<file path="src/rtl/aq32_pkg.sv">
// Shared definitions for the aq32 CPU-bus UART responder.
// Holds the register index map, STATUS/CTRL bit positions and the
// bus-access FSM state encoding.
package aq32_pkg;

  // Register index (bus_addr = cpu_addr[3:2])
  localparam logic [1:0] REG_DATA   = 2'd0;
  localparam logic [1:0] REG_STATUS = 2'd1;
  localparam logic [1:0] REG_CTRL   = 2'd2;

  // STATUS bit positions
  localparam int STAT_RX_EMPTY  = 0;
  localparam int STAT_TX_FULL   = 1;
  localparam int STAT_RX_OVF    = 2;
  localparam int STAT_FRAME_ERR = 3;
  localparam int STAT_TX_DROP   = 4;

  // CTRL bit positions
  localparam int CTRL_RX_IRQ_EN = 0;
  localparam int CTRL_TX_IRQ_EN = 1;

  // DATA read: bit position of the rx_empty flag
  localparam int DATA_RX_EMPTY  = 31;

  typedef enum logic [1:0] {
    S_IDLE   = 2'd0,
    S_ACCESS = 2'd1,
    S_DONE   = 2'd2
  } bus_state_e;

endpackage

</file>
<file path="src/rtl/esp_uart_bus.sv">
// Purpose : memory-mapped DATA/STATUS/CTRL registers over the UART FIFOs.
// Latency : 2 wait cycles minimum, access completes in the 3rd cycle.
// Backpr. : full TX FIFO drops the write; with ESP_UART_BUS_BLOCKING_EN it stalls.
//
// Ports:
//   clk, reset                  clock, synchronous active-high reset
//   bus_addr/wrdata/bytesel/wren/strobe -> bus request (held until !bus_wait)
//   bus_wait, bus_rddata        stall and read data (non-zero only in DONE)
//   txfifo_data/wr, txfifo_full TX FIFO push side
//   rxfifo_data/rd/empty        RX FIFO show-ahead pop side
//   rxfifo_overflow, rx_framing_error  error pulses captured as sticky bits
//   irq                         level interrupt (RX data / TX space)
// Build option: ESP_UART_BUS_BLOCKING_EN selects stall-on-full for DATA writes.
module esp_uart_bus
  import aq32_pkg::*;
#(
  parameter logic IRQ_TX_LEVEL = 1'b1
) (
  input  logic        clk,
  input  logic        reset,
  input  logic [1:0]  bus_addr,
  input  logic [31:0] bus_wrdata,
  input  logic [3:0]  bus_bytesel,
  input  logic        bus_wren,
  input  logic        bus_strobe,
  output logic        bus_wait,
  output logic [31:0] bus_rddata,
  output logic [8:0]  txfifo_data,
  output logic        txfifo_wr,
  input  logic        txfifo_full,
  input  logic [8:0]  rxfifo_data,
  output logic        rxfifo_rd,
  input  logic        rxfifo_empty,
  input  logic        rxfifo_overflow,
  input  logic        rx_framing_error,
  output logic        irq
);

  bus_state_e  state_q;
  logic [1:0]  addr_q;
  logic        wren_q;
  logic        bsel0_q;
  logic [4:0]  wdata_q;
  logic [8:0]  txfifo_data_q;
  logic [31:0] rddata_q;
  logic [1:0]  ctrl_q;
  logic        rx_ovf_q, frame_err_q, tx_drop_q;
  logic        rx_ovf_d, frame_err_d, tx_drop_d;

  logic        is_data_wr, is_data_rd, is_status_wr, tx_blocked, acc_leave;
  logic [31:0] rd_val;
  logic [2:0]  clr;

  // Upper write-data bits and upper byte enables carry no register state.
  logic unused_bits;
  assign unused_bits = ^{bus_wrdata[31:9], bus_bytesel[3:1]};

  assign is_data_wr   = wren_q && (addr_q == REG_DATA) && bsel0_q;
  assign is_data_rd   = !wren_q && (addr_q == REG_DATA);
  assign is_status_wr = wren_q && (addr_q == REG_STATUS) && bsel0_q;

`ifdef ESP_UART_BUS_BLOCKING_EN
  assign tx_blocked = is_data_wr && txfifo_full;
`else
  assign tx_blocked = 1'b0;
`endif

  // The single ACCESS cycle that commits the action and heads to DONE.
  assign acc_leave = (state_q == S_ACCESS) && !tx_blocked;

  // Strobes are gated by reset so an interrupted access never pushes/pops.
  assign txfifo_wr = !reset && acc_leave && is_data_wr && !txfifo_full;
  assign rxfifo_rd = !reset && acc_leave && is_data_rd && !rxfifo_empty;

  assign bus_wait    = !reset && bus_strobe && (state_q != S_DONE);
  assign bus_rddata  = rddata_q;
  assign txfifo_data = txfifo_data_q;

  assign irq = !reset &&
               ((ctrl_q[CTRL_RX_IRQ_EN] && !rxfifo_empty) ||
                (ctrl_q[CTRL_TX_IRQ_EN] && IRQ_TX_LEVEL && !txfifo_full));

  // Read value of the addressed register; the RX data field is masked when
  // the FIFO is empty since the show-ahead head is not valid then.
  always_comb begin
    rd_val = '0;
    case (addr_q)
      REG_DATA: begin
        rd_val[DATA_RX_EMPTY] = rxfifo_empty;
        if (!rxfifo_empty) rd_val[8:0] = rxfifo_data;
      end
      REG_STATUS: begin
        rd_val[STAT_RX_EMPTY]  = rxfifo_empty;
        rd_val[STAT_TX_FULL]   = txfifo_full;
        rd_val[STAT_RX_OVF]    = rx_ovf_q;
        rd_val[STAT_FRAME_ERR] = frame_err_q;
        rd_val[STAT_TX_DROP]   = tx_drop_q;
      end
      REG_CTRL: rd_val[1:0] = ctrl_q;
      default: rd_val = '0;
    endcase
  end

  // Sticky bits: a set pulse in the clearing cycle takes precedence.
  always_comb begin
    clr = '0;
    if (acc_leave && is_status_wr)
      clr = {wdata_q[STAT_TX_DROP], wdata_q[STAT_FRAME_ERR], wdata_q[STAT_RX_OVF]};
    rx_ovf_d    = (rx_ovf_q    && !clr[0]) || rxfifo_overflow;
    frame_err_d = (frame_err_q && !clr[1]) || rx_framing_error;
    tx_drop_d   = (tx_drop_q   && !clr[2]) || (acc_leave && is_data_wr && txfifo_full);
  end

  always_ff @(posedge clk) begin
    if (reset) begin
      state_q       <= S_IDLE;
      addr_q        <= '0;
      wren_q        <= 1'b0;
      bsel0_q       <= 1'b0;
      wdata_q       <= '0;
      txfifo_data_q <= '0;
      rddata_q      <= '0;
      ctrl_q        <= '0;
      rx_ovf_q      <= 1'b0;
      frame_err_q   <= 1'b0;
      tx_drop_q     <= 1'b0;
    end else begin
      rx_ovf_q    <= rx_ovf_d;
      frame_err_q <= frame_err_d;
      tx_drop_q   <= tx_drop_d;
      case (state_q)
        S_IDLE: begin
          rddata_q <= '0;
          if (bus_strobe) begin
            state_q <= S_ACCESS;
            addr_q  <= bus_addr;
            wren_q  <= bus_wren;
            bsel0_q <= bus_bytesel[0];
            wdata_q <= bus_wrdata[4:0];
            if (bus_wren && (bus_addr == REG_DATA) && bus_bytesel[0])
              txfifo_data_q <= bus_wrdata[8:0];
          end
        end
        S_ACCESS: begin
          if (!tx_blocked) begin
            state_q  <= S_DONE;
            rddata_q <= wren_q ? 32'd0 : rd_val;
            if (wren_q && (addr_q == REG_CTRL) && bsel0_q)
              ctrl_q <= wdata_q[1:0];
          end
        end
        S_DONE: begin
          state_q  <= S_IDLE;
          rddata_q <= '0;
        end
        default: state_q <= S_IDLE;
      endcase
    end
  end

endmodule

</file>
<file path="config.mk">
export PLATFORM = asap7
export DESIGN_NAME = esp_uart_bus
export DESIGN_NICKNAME = d
export VERILOG_FILES = /design/src/rtl/aq32_pkg.sv /design/src/rtl/esp_uart_bus.sv
export SDC_FILE = /design/constraint.sdc
export NUM_CORES = 1
export LEC_CHECK = 0
export BUFFER_PORTS_ARGS = -buffer_cell BUFx2_ASAP7_75t_R
export CORE_ASPECT_RATIO = 2
export CORE_MARGIN = 0.75
export CORE_UTILIZATION = 42
export CORNER = BC
export DETAILED_ROUTE_END_ITERATION = 6
export PLACE_DENSITY = 0.77
export SYNTH_ARGS = -nofsm -noshare
export SYNTH_HDL_FRONTEND = slang
export SYNTH_SLANG_ARGS = --single-unit
</file>
<file path="constraint.sdc">
# times in ps, capacitances in fF
create_clock -name clk -period 160 [get_ports clk]
set_input_delay 40 -clock clk [delete_from_list [all_inputs] [get_ports clk]]
set_output_delay 40 -clock clk [all_outputs]
set_load 5 [all_outputs]
</file>
# == Word-level counts from Yosys, hierarchy flattened ==
# Index checks and enable logic that the tools add are counted.
# word_totals
out_inout_bits,45
ff_bits,57
elab_cells,71
in_bits,55
# op_classes
mux,10
eq_ne,6
n_reduce_logical,44
# op_table
operator,n
32-bit one-hot mux with 2 select lines,1
32-bit 2-to-1 mux,1
1-bit logical AND,25
9-bit 2-to-1 mux,1
1-bit logical NOT,7
2-bit logical NOT,3
2-bit one-hot mux with 3 select lines,1
3-bit one-hot mux with 2 select lines,1
"2-bit by 1-bit equality test with 1-bit output, second input constant",2
"2-bit equality test, second input constant",2
1-bit logical OR,4
4-bit 2-to-1 mux,1
"2-bit inequality test, second input constant",2
2-bit one-hot mux with 2 select lines,1
2-bit AND reduction,2
3-bit 2-to-1 mux,1
3-bit AND reduction,1
2-bit 2-to-1 mux,1
2-bit nonzero test,1
2-bit OR reduction,1
1-bit 2-to-1 mux,1

# == Logic depth before layout (Yosys ltp) ==
# Gate-level depths: netlist of the first run.
# logic_depth
ltp_word,8
depth_mapped,7
ltp_nobuf,4

# == Worst setup path after synthesis of the first run ==
# No wires, ideal clock.
# synth_path
path_kind,reg2out
start,register state_q[1]
end,output rxfifo_rd
stages_incl_launch_ff,5
setup_slack_ps,-13.0
required_time_ps,120.0
arrival_time_ps,133.0
n_path_buf,1
path_cell_list,DFFHQNx1 INVx1 OR5x1 BUFx3 NOR2x1
# synth_between
elab_chain_cells,4
# synth_lines
item,line,source
"start, declared",esp_uart_bus.sv:39,bus_state_e state_q;
"start signal, assigned",esp_uart_bus.sv:116,state_q <= S_IDLE;
"start signal, assigned",esp_uart_bus.sv:135,state_q <= S_ACCESS;
"start signal, assigned",esp_uart_bus.sv:146,state_q <= S_DONE;
2-bit by 1-bit equality test with 1-bit output,esp_uart_bus.sv:69,assign acc_leave = (state_q == S_ACCESS) && !tx_blocked;
1-bit logical AND (3 in series),esp_uart_bus.sv:73,assign rxfifo_rd = !reset && acc_leave && is_data_rd && !rxfifo_empty;
"end, declared",esp_uart_bus.sv:32,"output logic rxfifo_rd,"
# No other way between the ends.

# == Worst setup path in the final report of the first run ==
# layout_path
start,register state_q[1]
end,output txfifo_wr
# layout_between
elab_chain_cells,4
# layout_lines
item,line,source
2-bit by 1-bit equality test with 1-bit output,esp_uart_bus.sv:69,
1-bit logical AND (3 in series),esp_uart_bus.sv:72,assign txfifo_wr = !reset && acc_leave && is_data_wr && !txfifo_full;
"end, declared",esp_uart_bus.sv:29,"output logic txfifo_wr,"
# No other way between the ends.

==> impl_metrics.sql, run 1 <==
INSERT INTO impl_metrics (metric_group, metric, value, unit) VALUES
('detailed_routing', 'viasPerCell', '5.14', ''),
('detailed_routing', 'm3_wirelength', '255', 'um'),
('sta', 'post-route-period-util', '1.30', ''),
('yosys', 'synth.avg_cell_area', '0.122', 'um^2'),
('placement', 'dpl.hpwl', '355', 'um'),
('yosys', 'synth.yosys.warnings', '1', ''),
('final_layout', 'layout.cells.most_common', 'BUFx2_ASAP7_75t_R', ''),
('floorplan', 'core_area', '56.9', 'um^2'),
('sta', 'report.final.hold_viol_count', '0', ''),
('detailed_routing', 'drt_wl_total', '485', 'um'),
('pwr', 'power_switching', '212', 'uW'),
('final_layout', 'layout.filler_cells', '318', ''),
('sta', 'final_critical_path_setup_slack', '-47.5', 'ps'),
('cts', 'cts_tree', 'done', ''),
('detailed_routing', 'total_number_of_vias', '1835', ''),
('global_route', 'grt_overflow_total', '0', ''),
('sta', 'clock-skew-final', '3.15', 'ps'),
('setup_path', 'setup.worst_path.start_class', 'register', ''),
('placement', 'detailedPlace.worstSlack', '-21.5', 'ps'),
('global_route', 'grt_pass1_wl', '750', 'um'),
('cts', 'worst_setup_hold_path_clk_slew', '27', 'ps'),
('detailed_routing', 'initialDrtViolationCount', '33', ''),
('final_layout', 'post-route-util', '0.583', ''),
('outcome', 'result_of_the_run', 'finished with violations', ''),
('detailed_routing', 'route.m4.wl', '39', 'um'),
('cts', 'htree_num_levels', '2', ''),
('pwr', 'p_clk_frac', '0.304', ''),
('sta', 'setup_viol_count_final', '16', ''),
('final_layout', 'ff_latch_area', '10.2', 'um^2'),
('sta', 'grt_setup_unrepaired', 'yes', ''),
('flow_run', 'max_cap_viol_count', '0', ''),
('pwr', 'switching_share', '0.296', ''),
('floorplan', 'fp.dieArea', '85.1', 'um^2'),
('worst_hold_path', 'hold_class', 'input port to register', ''),
('cts', 'clock-sinks', '35', ''),
('pwr', 'internal_power_of_the_cells', '505', 'uW'),
('sta', 'final.hold.worst_slack', '13.1', 'ps'),
('cts', 'cts-hold-fix-buffers', '0', ''),
('pwr', 'power-per-cell-area', '21600', 'nW/um^2'),
('setup_path', 'crit_path_end_kind', 'output pin', ''),
('detailed_routing', 'post_drt_wl_per_cell', '1.36', 'um'),
('global_route', 'groute.usage.overall', '0.0680', ''),
('pwr', 'pwr-share-comb', '0.202', ''),
('pwr', 'power.sequential.fraction', '0.494', ''),
('placement', 'detailed_place.area', '30.5', 'um^2'),
('placement', 'io_buffer_count', '51', ''),
('yosys', 'post_syn_area', '24.6', 'um^2'),
('cts', 'ctsLongestPathBuffers', '2', ''),
('pwr', 'max-vdd-ir-drop', '12200', 'uV'),
('final_layout', 'multi_input_area', '10.2', 'um^2'),
('global_route', 'grt_start_max_net_pins', '26', ''),
('pwr', 'static-leakage-power', '20.8', 'nW'),
('floorplan', 'die_h', '12.3', 'um'),
('placement', 'gp_congestion', '0.488', ''),
('final_layout', 'final_design_area_no_fill', '33.2', 'um^2'),
('setup_path', 'setup.worst_path.class', 'register to output pin', ''),
('final_layout', 'most-common-layout-cells', '52 x BUFx2_ASAP7_75t_R, 35 x INVx1_ASAP7_75t_R, 34 x DFFHQNx1_ASAP7_75t_R', ''),
('final_layout', 'syn2layout_area_growth', '34.9', '%'),
('final_layout', 'finish.net_count', '333', ''),
('sta', 'period_needed', '208', 'ps'),
('cts', 'cts.root.buffer_cell', 'BUFx2_ASAP7_75t_R', ''),
('detailed_routing', 'detail_route.first_pass.iterations', '2', ''),
('yosys', 'yosys_register_bits', '35', ''),
('floorplan', 'placement_rows', '39', ''),
('detailed_routing', 'route.antenna.remaining_nets', '0', ''),
('final_layout', 'drive_above_1_share', '0.487', ''),
('yosys', 'synth-seq-area-share', '0.415', ''),
('final_layout', 'diodes', '0', ''),
('cts', 'total_clock_buffers_created_by_cts', '5', ''),
('sta', 'timing_worst_slew_pin_value', '37.7', 'ps'),
('setup_path', 'critPathArrivalTime', '168', 'ps'),
('sta', 'slew_viol_final', '0', ''),
('cts', 'insertion_delay', '39', 'ps'),
('global_route', 'grt_pass1_vias', '1869', ''),
('sta', 'maxSlewHeadroom', '0.882', ''),
('floorplan', 'ios', '100', ''),
('setup_path', 'timing.critical_path.required', '120', 'ps'),
('floorplan', 'die_w', '6.91', 'um'),
('outcome', 'violations', 'setup timing', ''),
('sta', 'clock.fmax', '4820', 'MHz'),
('detailed_routing', 'drc', '0', ''),
('setup_path', 'critical_path_peak_fanout', '4', ''),
('yosys', 'yosys.cell_types.count', '25', ''),
('detailed_routing', 'drt-m2-wl', '155', 'um'),
('floorplan', 'initial_core_util', '0.432', ''),
('yosys', 'synthCells', '202', '');
-- worst paths after layout --
check                           cells after the start                        from                           to  slack, ps
worst min-delay path                                2            rx_framing_error       frame_err_q$_SDFF_PP0_         13
worst min register to register                      2  bus_rddata[0]$_SDFFE_PP0P_   bus_rddata[0]$_SDFFE_PP0P_         44
worst max register to register                      8     state_q[1]$_SDFFE_PP0P_  txfifo_data[2]$_SDFFE_PP0P_        -35
worst max-delay path                                4     state_q[1]$_SDFFE_PP0P_                    txfifo_wr        -48
-- sequential cells by signal, summed over array words and instances, names as in the netlist --
register,cells
bus_rddata,10
addr_q,2
ctrl_q,2
wren_q,1
rx_ovf_q,1
state_q,2
frame_err_q,1
wdata_q,5
tx_drop_q,1
txfifo_data,9
bsel0_q,1
-- cell usage after synthesis, drive strengths merged --
master / count / area share
INV: 38 / 0.068
DFFHQN: 35 / 0.42
BUF: 34 / 0.12
NAND2: 22 / 0.078
OA211: 22 / 0.10
NOR2: 13 / 0.046
OA21: 4 / 0.017
OA22: 4 / 0.024
OR5: 4 / 0.019
AND3: 3 / 0.011
AO32: 3 / 0.014
OA222: 3 / 0.021
OR2: 3 / 0.011
OR3: 3 / 0.011
AND2: 2 / 0.0071
AO21: 2 / 0.0071
OR4: 2 / 0.0083
AND4: 1 / 0.0042
AOI21: 1 / 0.0047
NAND3: 1 / 0.0065
OAI22: 1 / 0.0059
TIELO: 1 / 0.0018
-- routing by layer --
metal,vias up,share of wire,GRT usage
M4,36,0.080,0.0304
M5,0,0.072,0.0424
M3,102,0.53,0.147
M2,929,0.32,0.112
M1,768,-,-
M6,0,0,0
M7,-,0,0
-- power by group through the flow --
stage | clock network [mW] | registers [mW] | logic (mW)
floorplan | 0 | 0.366 | 0.104
global placement | 0 | 0.367 | 0.126
detailed placement | 0 | 0.367 | 0.127
CTS | 0.222 | 0.354 | 0.133
global route | 0.231 | 0.355 | 0.150
finish | 0.218 | 0.354 | 0.145
-- stage by stage --
| step | instances | total power [mW] | TNS (ps) |
|---|---|---|---|
| 2_1_floorplan | 223 | 0.470 | -2.71 |
| 3_3_place_gp | 336 | 0.493 | -134 |
| 3_5_place_dp | 336 | 0.494 | -145 |
| 4_1_cts | 350 | 0.709 | -280 |
| 5_1_grt | 357 | 0.736 | -527 |
| 6_report | 357 | 0.717 | -445 |
-- logic make-up (layout without fill, tap and decap cells) --
| logic type | count (synthesis) | after routing | synth area share |
|---|---|---|---|
| buffers and inverters | 72 | 128 | 0.183 |
| and+or+nand+nor | 54 | 54 | 0.202 |
| AOI/OAI and AO/OA | 40 | 40 | 0.198 |
| DFF | 35 | 35 | 0.415 |
| other | 1 | 22 | 0.00178 |
-- final cells by class --
type / count / area share
clock buffers: 6 / 0.0180
clock inverters: 2 / 0.00527
inverters: 38 / 0.0514
multi-input cells: 94 / 0.307
flip-flops and latches: 35 / 0.308
well taps: 78 / 0.0686
tie cells: 22 / 0.0290
repair buffers: 82 / 0.212
-- critical path: stages (launching register included) --
cell	delay, ps
DFFHQNx2_ASAP7_75t_R	51
AND3x1_ASAP7_75t_R	23
AND4x1_ASAP7_75t_R	25
AND2x4_ASAP7_75t_R	15
BUFx6f_ASAP7_75t_R	13
-- repair_timing --
item	CTS	global route
gates cloned	0	3
resized for setup	13	14
setup buffers	6	5
pin swaps	5	5
setup endpoints to repair	21	30
Power figures use the tool's default switching activity.
==> run 2: changes to the inputs <==
==> constraint.sdc (replaced) <==
# times in ps, capacitances in fF
create_clock -name clk -period 160 [get_ports clk]
set_input_delay 32 -clock clk [delete_from_list [all_inputs] [get_ports clk]]
set_output_delay 32 -clock clk [all_outputs]
set_load 5 [all_outputs]
==> run 2 against run 1 <==
Effect of this change:
- largest power group unchanged
- clock skew decreased by 0.35 ps
- global-route usage fell by 0.069 points
- critical path depth rose by 1
- first-iteration DRC count did not move
- fmax increased by 3.7%
- the run still ends with setup timing unresolved
- power about the same
- sequential share of layout area is 1.1 points higher
- clock-buffer cell count did not move
- highest routed layer unchanged
- sequential power about the same
- worst setup slack better by 7.4 ps
- largest cell class unchanged
- register-to-register slack gained 22 ps
- cell area down 3.6%
==> impl_metrics.sql, run 2 (same netlist as run 1, synthesis figures left out) <==
INSERT INTO impl_metrics (metric_group, metric, value, unit) VALUES
('final_layout', 'drive_above_1_share', '0.446', ''),
('pwr', 'max-vdd-ir-drop', '13700', 'uV'),
('detailed_routing', 'post_drt_wl_per_cell', '1.32', 'um'),
('cts', 'ctsLongestPathBuffers', '2', ''),
('cts', 'worst_setup_hold_path_clk_slew', '23', 'ps'),
('final_layout', 'final_non_filler_cells', '345', ''),
('sta', 'timing_worst_slew_pin_value', '40.0', 'ps'),
('floorplan', 'fp.dieArea', '85.1', 'um^2'),
('cts', 'clock-sinks', '35', ''),
('setup_path', 'critical_path_peak_fanout', '2', ''),
('setup_path', 'worst_setup_slack_for_register_to_register_paths', '-13', 'ps'),
('setup_path', 'r2r_end', 'txfifo_data[8]$_SDFFE_PP0P_', ''),
('setup_path', 'crit_path_end_kind', 'output pin', ''),
('cts', 'cts.root.buffer_cell', 'BUFx2_ASAP7_75t_R', ''),
('floorplan', 'placement_rows', '39', ''),
('pwr', 'internal_power_of_the_cells', '524', 'uW'),
('cts', 'total_clock_buffers_created_by_cts', '5', ''),
('setup_path', 'timing.critical_path.required', '128', 'ps'),
('sta', 'setup_tns', '-208', 'ps'),
('global_route', 'grt_start_max_net_pins', '26', ''),
('pwr', 'power-per-cell-area', '22400', 'nW/um^2'),
('floorplan', 'die_w', '6.91', 'um'),
('sta', 'final_critical_path_setup_slack', '-40.2', 'ps'),
('detailed_routing', 'drc', '0', ''),
('sta', 'period_needed', '200', 'ps'),
('worst_hold_path', 'hold-path-endpoint', 'frame_err_q$_SDFF_PP0_', ''),
('setup_path', 'worst_path_largest_cell_delay', '41', 'ps'),
('placement', 'place.detailed.instances', '331', ''),
('sta', 'clock-skew-final', '2.79', 'ps'),
('final_layout', 'finish.net_count', '323', ''),
('setup_path', 'critPathArrivalTime', '168', 'ps'),
('detailed_routing', 'drt_wl_total', '457', 'um'),
('setup_path', 'critical_path.cell_chain', 'INVx1, AND3x1, AND4x1, AND2x2, BUFx6f', ''),
('sta', 'slew_viol_final', '0', ''),
('setup_path', 'setup.worst_path.class', 'register to output pin', ''),
('pwr', 'switching_share', '0.268', ''),
('final_layout', 'post-route-util', '0.562', ''),
('pwr', 'power', '716', 'uW'),
('final_layout', 'diodes', '0', ''),
('detailed_routing', 'viasPerCell', '5.09', ''),
('sta', 'setup_viol_count_final', '15', ''),
('pwr', 'power_switching', '192', 'uW'),
('sta', 'clock.fmax', '5000', 'MHz'),
('pwr', 'pwr-share-comb', '0.182', ''),
('detailed_routing', 'initialDrtViolationCount', '33', ''),
('sta', 'final.hold.worst_slack', '7.03', 'ps'),
('floorplan', 'core_area', '56.9', 'um^2'),
('floorplan', 'ios', '100', ''),
('global_route', 'grt_pass1_wl', '744', 'um'),
('final_layout', 'layout.filler_cells', '324', ''),
('outcome', 'violations', 'setup timing', ''),
('detailed_routing', 'detail_route.first_pass.iterations', '2', ''),
('cts', 'htree_num_levels', '2', ''),
('flow_run', 'max_cap_viol_count', '0', ''),
('sta', 'grt_setup_unrepaired', 'yes', ''),
('pwr', 'static-leakage-power', '19.5', 'nW'),
('setup_path', 'worstRegToRegCells', '7', ''),
('pwr', 'p_clk_frac', '0.326', ''),
('worst_hold_path', 'hold_class', 'input port to register', ''),
('placement', 'io_buffer_count', '51', ''),
('cts', 'insertion_delay', '37', 'ps'),
('sta', 'post-route-period-util', '1.25', ''),
('setup_path', 'reg2reg_from', 'state_q[1]$_SDFFE_PP0P_', ''),
('sta', 'maxSlewHeadroom', '0.875', ''),
('final_layout', 'most-common-layout-cells', '53 x BUFx2_ASAP7_75t_R, 38 x INVx1_ASAP7_75t_R, 35 x DFFHQNx1_ASAP7_75t_R', ''),
('outcome', 'result_of_the_run', 'finished with violations', ''),
('pwr', 'power.sequential.fraction', '0.492', ''),
('worst_hold_path', 'min_from', 'rx_framing_error', ''),
('final_layout', 'syn2layout_area_growth', '30.0', '%'),
('final_layout', 'layout.cells.most_common', 'BUFx2_ASAP7_75t_R', ''),
('cts', 'cts_tree', 'done', ''),
('cts', 'cts-hold-fix-buffers', '0', ''),
('global_route', 'grt_overflow_total', '0', ''),
('global_route', 'grt_pass1_vias', '1842', ''),
('placement', 'dpl.hpwl', '348', 'um'),
('setup_path', 'setup.worst_path.start_class', 'register', ''),
('worst_hold_path', 'whs_path_depth', '2', ''),
('sta', 'report.final.hold_viol_count', '0', ''),
('detailed_routing', 'total_number_of_vias', '1756', ''),
('floorplan', 'die_h', '12.3', 'um'),
('final_layout', 'largest_register_ff_count', '10', ''),
('setup_path', 'critPathSlowestCell', 'DFFHQNx1_ASAP7_75t_R', ''),
('floorplan', 'initial_core_util', '0.432', ''),
('placement', 'gp_congestion', '0.488', ''),
('global_route', 'groute.usage.overall', '0.0673', ''),
('detailed_routing', 'route.antenna.remaining_nets', '0', '');
## run 2: how the worst max path moves through the flow
stage	depth (start not counted)	end	startpoint	slack, ps
4_1_cts	5	txfifo_wr	state_q[0]$_SDFFE_PP0P_	-39
2_1_floorplan	5	bus_rddata[2]$_SDFFE_PP0P_	state_q[1]$_SDFFE_PP0P_	-0.9
5_1_grt	5	txfifo_wr	state_q[0]$_SDFFE_PP0P_	-46
6_report	5	txfifo_wr	state_q[0]$_SDFFE_PP0P_	-40
3_3_place_gp	5	bus_rddata[3]$_SDFFE_PP0P_	state_q[0]$_SDFFE_PP0P_	-6
3_5_place_dp	6	txfifo_wr	reset	-8
## run 2: metrics by stage
step           setup slack, ps  area [um^2]
3_5_place_dp             -7.64         30.0
5_1_grt                  -45.6         32.0
3_3_place_gp             -6.48         30.0
2_1_floorplan           -0.908         25.6
4_1_cts                  -38.7         31.8
6_report                 -40.2         32.0
## run 2: what timing repair did
item / in CTS / in global routing
cloned: 2 / 0
endpoints found under the setup margin: 16 / 21
gates resized for setup: 13 / 4
pin swaps: 9 / 3
setup buffers: 7 / 1
## run 2: area by class of cell
type,count,area (um^2),share of cell area
flip-flops and latches,35,10.2,0.319
multi-input cells,94,10.1,0.315
repair buffers,72,5.98,0.187
well taps,78,2.27,0.0712
inverters,38,1.66,0.0520
tie cells,22,0.962,0.0301
clock buffers,6,0.802,0.0251
## run 2: critical path, delay by kind of cell (launching register included)
kind	cells	cell delay, ps
flip-flops	1	41
AND/OR/NAND/NOR	3	64
buffers and inverters	2	25
## run 2: power groups by stage
stage	logic, mW	clock network (mW)	registers (mW)
6_report	0.130	0.233	0.352
3_3_place_gp	0.122	0	0.365
3_5_place_dp	0.123	0	0.366
5_1_grt	0.136	0.245	0.353
2_1_floorplan	0.103	0	0.366
4_1_cts	0.130	0.236	0.353
## run 2: layer usage
metal  wire length [um]  part of all wire  global-route usage  vias to the layer above
M6                    0                 0                   0                        0
M5                   25             0.055              0.0311                        0
M4                   46              0.10              0.0323                       33
M2                  149              0.33               0.112                      881
M3                  236              0.52               0.151                       96
M1                    -                 -                   -                      746
M7                    0                 0                   0                        -
==> run 3: changes to the inputs <==
--- a/config.mk
+++ b/config.mk
@@ -8,10 +8,10 @@
 export BUFFER_PORTS_ARGS = -buffer_cell BUFx2_ASAP7_75t_R
 export CORE_ASPECT_RATIO = 2
 export CORE_MARGIN = 0.75
-export CORE_UTILIZATION = 42
+export CORE_UTILIZATION = 39
 export CORNER = BC
 export DETAILED_ROUTE_END_ITERATION = 6
-export PLACE_DENSITY = 0.77
+export PLACE_DENSITY = 0.73
 export SYNTH_ARGS = -nofsm -noshare
 export SYNTH_HDL_FRONTEND = slang
 export SYNTH_SLANG_ARGS = --single-unit
==> run 3 against run 2 <==
Effect of this change:
- the run still ends with setup timing unresolved
- clock-buffer cell count unchanged
- global-route usage decreased by 0.30 points
- sequential power about the same
- cell area decreased by 0.14%
- power decreased by 3.6%
- die area increased by 6.4%
- combinational power about the same
- first-iteration DRC count increased by 9.1%
- sequential share of layout area about the same
- worst setup slack improved by 0.12 ps
- clock power decreased by 12%
- largest power group unchanged
==> impl_metrics.sql, run 3 (same netlist as run 1, synthesis figures left out) <==
INSERT INTO impl_metrics (metric_group, metric, value, unit) VALUES
('outcome', 'result_of_the_run', 'finished with violations', ''),
('outcome', 'violations', 'setup timing', ''),
('sta', 'timing_worst_slew_pin_value', '42.6', 'ps'),
('cts', 'cts_tree', 'done', ''),
('cts', 'ctsLongestPathBuffers', '2', ''),
('floorplan', 'core_area', '61.6', 'um^2'),
('floorplan', 'die_h', '12.7', 'um'),
('final_layout', 'syn2layout_area_growth', '29.8', '%'),
('detailed_routing', 'initialDrtViolationCount', '36', ''),
('setup_path', 'crit_path_end_kind', 'output pin', ''),
('final_layout', 'post-route-util', '0.518', ''),
('final_layout', 'diodes', '0', ''),
('pwr', 'p_clk_frac', '0.298', ''),
('sta', 'grt_setup_unrepaired', 'yes', ''),
('floorplan', 'fp.dieArea', '90.5', 'um^2'),
('cts', 'worst_setup_hold_path_clk_slew', '17', 'ps'),
('pwr', 'power-per-cell-area', '21600', 'nW/um^2'),
('placement', 'detailed_place.area', '30.2', 'um^2'),
('setup_path', 'timing.critical_path.required', '128', 'ps'),
('floorplan', 'initial_core_util', '0.399', ''),
('final_layout', 'layout.filler_cells', '347', ''),
('detailed_routing', 'post_drt_wl_per_cell', '1.36', 'um'),
('setup_path', 'setup.worst_path.class', 'register to output pin', ''),
('global_route', 'grt_pass1_wl', '757', 'um'),
('sta', 'setup_tns', '-126', 'ps'),
('global_route', 'groute.usage.overall', '0.0643', ''),
('pwr', 'switching_share', '0.289', ''),
('pwr', 'internal_power_of_the_cells', '491', 'uW'),
('sta', 'report.final.hold_viol_count', '0', ''),
('final_layout', 'layout.cells.most_common', 'BUFx2_ASAP7_75t_R', ''),
('sta', 'setup_viol_count_final', '12', ''),
('cts', 'total_clock_buffers_created_by_cts', '5', ''),
('setup_path', 'critical_path_peak_fanout', '4', ''),
('floorplan', 'die_w', '7.11', 'um'),
('flow_run', 'max_cap_viol_count', '0', ''),
('sta', 'period_needed', '200', 'ps'),
('worst_hold_path', 'hold_class', 'input port to register', ''),
('setup_path', 'worst_path_largest_cell_delay', '46', 'ps'),
('cts', 'htree_num_levels', '2', ''),
('sta', 'final_critical_path_setup_slack', '-40.0', 'ps'),
('sta', 'slew_viol_final', '0', ''),
('detailed_routing', 'drc', '0', ''),
('floorplan', 'ios', '100', ''),
('final_layout', 'finish.net_count', '323', ''),
('final_layout', 'largest_register_ff_count', '10', ''),
('placement', 'io_buffer_count', '51', ''),
('sta', 'post-route-period-util', '1.25', ''),
('pwr', 'power.sequential.fraction', '0.513', ''),
('setup_path', 'critPathArrivalTime', '168', 'ps'),
('pwr', 'power_switching', '199', 'uW'),
('setup_path', 'setup.worst_path.start_class', 'register', ''),
('detailed_routing', 'total_number_of_vias', '1794', ''),
('detailed_routing', 'drt_wl_total', '476', 'um'),
('cts', 'cts-hold-fix-buffers', '0', ''),
('sta', 'maxSlewHeadroom', '0.867', ''),
('pwr', 'static-leakage-power', '19.2', 'nW'),
('setup_path', 'critPathSlowestCell', 'DFFHQNx1_ASAP7_75t_R', ''),
('pwr', 'pwr-share-comb', '0.188', ''),
('sta', 'clock.fmax', '5000', 'MHz'),
('final_layout', 'drive_above_1_share', '0.446', ''),
('pwr', 'max-vdd-ir-drop', '11600', 'uV'),
('global_route', 'grt_start_max_net_pins', '26', ''),
('sta', 'clock-skew-final', '1.52', 'ps'),
('global_route', 'grt_pass1_vias', '1842', ''),
('sta', 'final.hold.worst_slack', '4.31', 'ps'),
('setup_path', 'critical_path.cell_chain', 'BUFx3, NOR2x1, AND4x1, AND2x2, BUFx6f', ''),
('global_route', 'grt_overflow_total', '0', ''),
('cts', 'clock-sinks', '35', ''),
('cts', 'cts.root.buffer_cell', 'BUFx4_ASAP7_75t_R', ''),
('final_layout', 'most-common-layout-cells', '49 x BUFx2_ASAP7_75t_R, 38 x INVx1_ASAP7_75t_R, 35 x DFFHQNx1_ASAP7_75t_R', ''),
('detailed_routing', 'viasPerCell', '5.11', ''),
('placement', 'dpl.hpwl', '348', 'um'),
('cts', 'insertion_delay', '40', 'ps'),
('final_layout', 'final_design_area_no_fill', '31.9', 'um^2'),
('placement', 'gp_congestion', '0.508', ''),
('floorplan', 'placement_rows', '41', ''),
('detailed_routing', 'route.antenna.remaining_nets', '0', ''),
('detailed_routing', 'detail_route.first_pass.iterations', '2', '');
==> run 3: final cells by class <==
| class | count | area, um^2 | area share |
|---|---|---|---|
| tie cells | 22 | 0.962 | 0.0302 |
| clock buffers | 6 | 0.583 | 0.0183 |
| multi-input cells | 94 | 10.0 | 0.314 |
| inverters | 38 | 1.66 | 0.0521 |
| repair buffers | 72 | 5.95 | 0.186 |
| well taps | 82 | 2.39 | 0.0749 |
| flip-flops and latches | 35 | 10.2 | 0.320 |
| clock inverters | 2 | 0.146 | 0.00457 |
==> run 3: worst paths after layout <==
kind | from | endpoint | slack [ps] | cells after the start
min reg2reg | bus_rddata[1]$_SDFFE_PP0P_ | bus_rddata[1]$_SDFFE_PP0P_ | 44 | 2
max reg2reg | state_q[0]$_SDFFE_PP0P_ | txfifo_data[6]$_SDFFE_PP0P_ | -6 | 7
max | wren_q$_SDFFE_PP0P_ | txfifo_wr | -40 | 5
min | rx_framing_error | frame_err_q$_SDFF_PP0_ | 4 | 2
==> run 3: routing by layer <==
layer  GRT usage  vias to the layer above  routed length (um)
M1             -                      748                   -
M2         0.116                      890                 151
M3         0.138                      120                 250
M4        0.0262                       36                  43
M5        0.0324                        0                  30
M6             0                        0                   0
M7             0                        -                   0
==> run 3: power by group through the flow <==
stage / Combinational (mW) / Clock (mW) / Sequential, mW
after global placement: 0.122 / 0 / 0.366
after global routing: 0.136 / 0.217 / 0.355
after floorplan: 0.103 / 0 / 0.366
after detailed placement: 0.123 / 0 / 0.366
final: 0.130 / 0.206 / 0.354
after CTS: 0.128 / 0.208 / 0.355
==> run 3: timing repair <==
action,4_1_cts,5_1_grt
resized for setup,13,5
setup buffers,7,2
pin swaps,7,5
gates cloned,0,2
endpoints found under the setup margin,7,16
==> run 3: metrics by stage <==
step | setup slack (ps) | std cells | power [mW]
floorplan | -0.908 | 223 | 0.469
global placement | -6.51 | 336 | 0.488
detailed placement | -6.82 | 336 | 0.489
CTS | -40.7 | 349 | 0.690
global route | -45.7 | 351 | 0.707
finish | -40.0 | 351 | 0.690
==> run 3: critical path, delay by kind of cell, from the launching register on <==
family,cells,cell delay [ps]
DFF,1,46
and+or+nand+nor,3,48
buffers and inverters,2,33
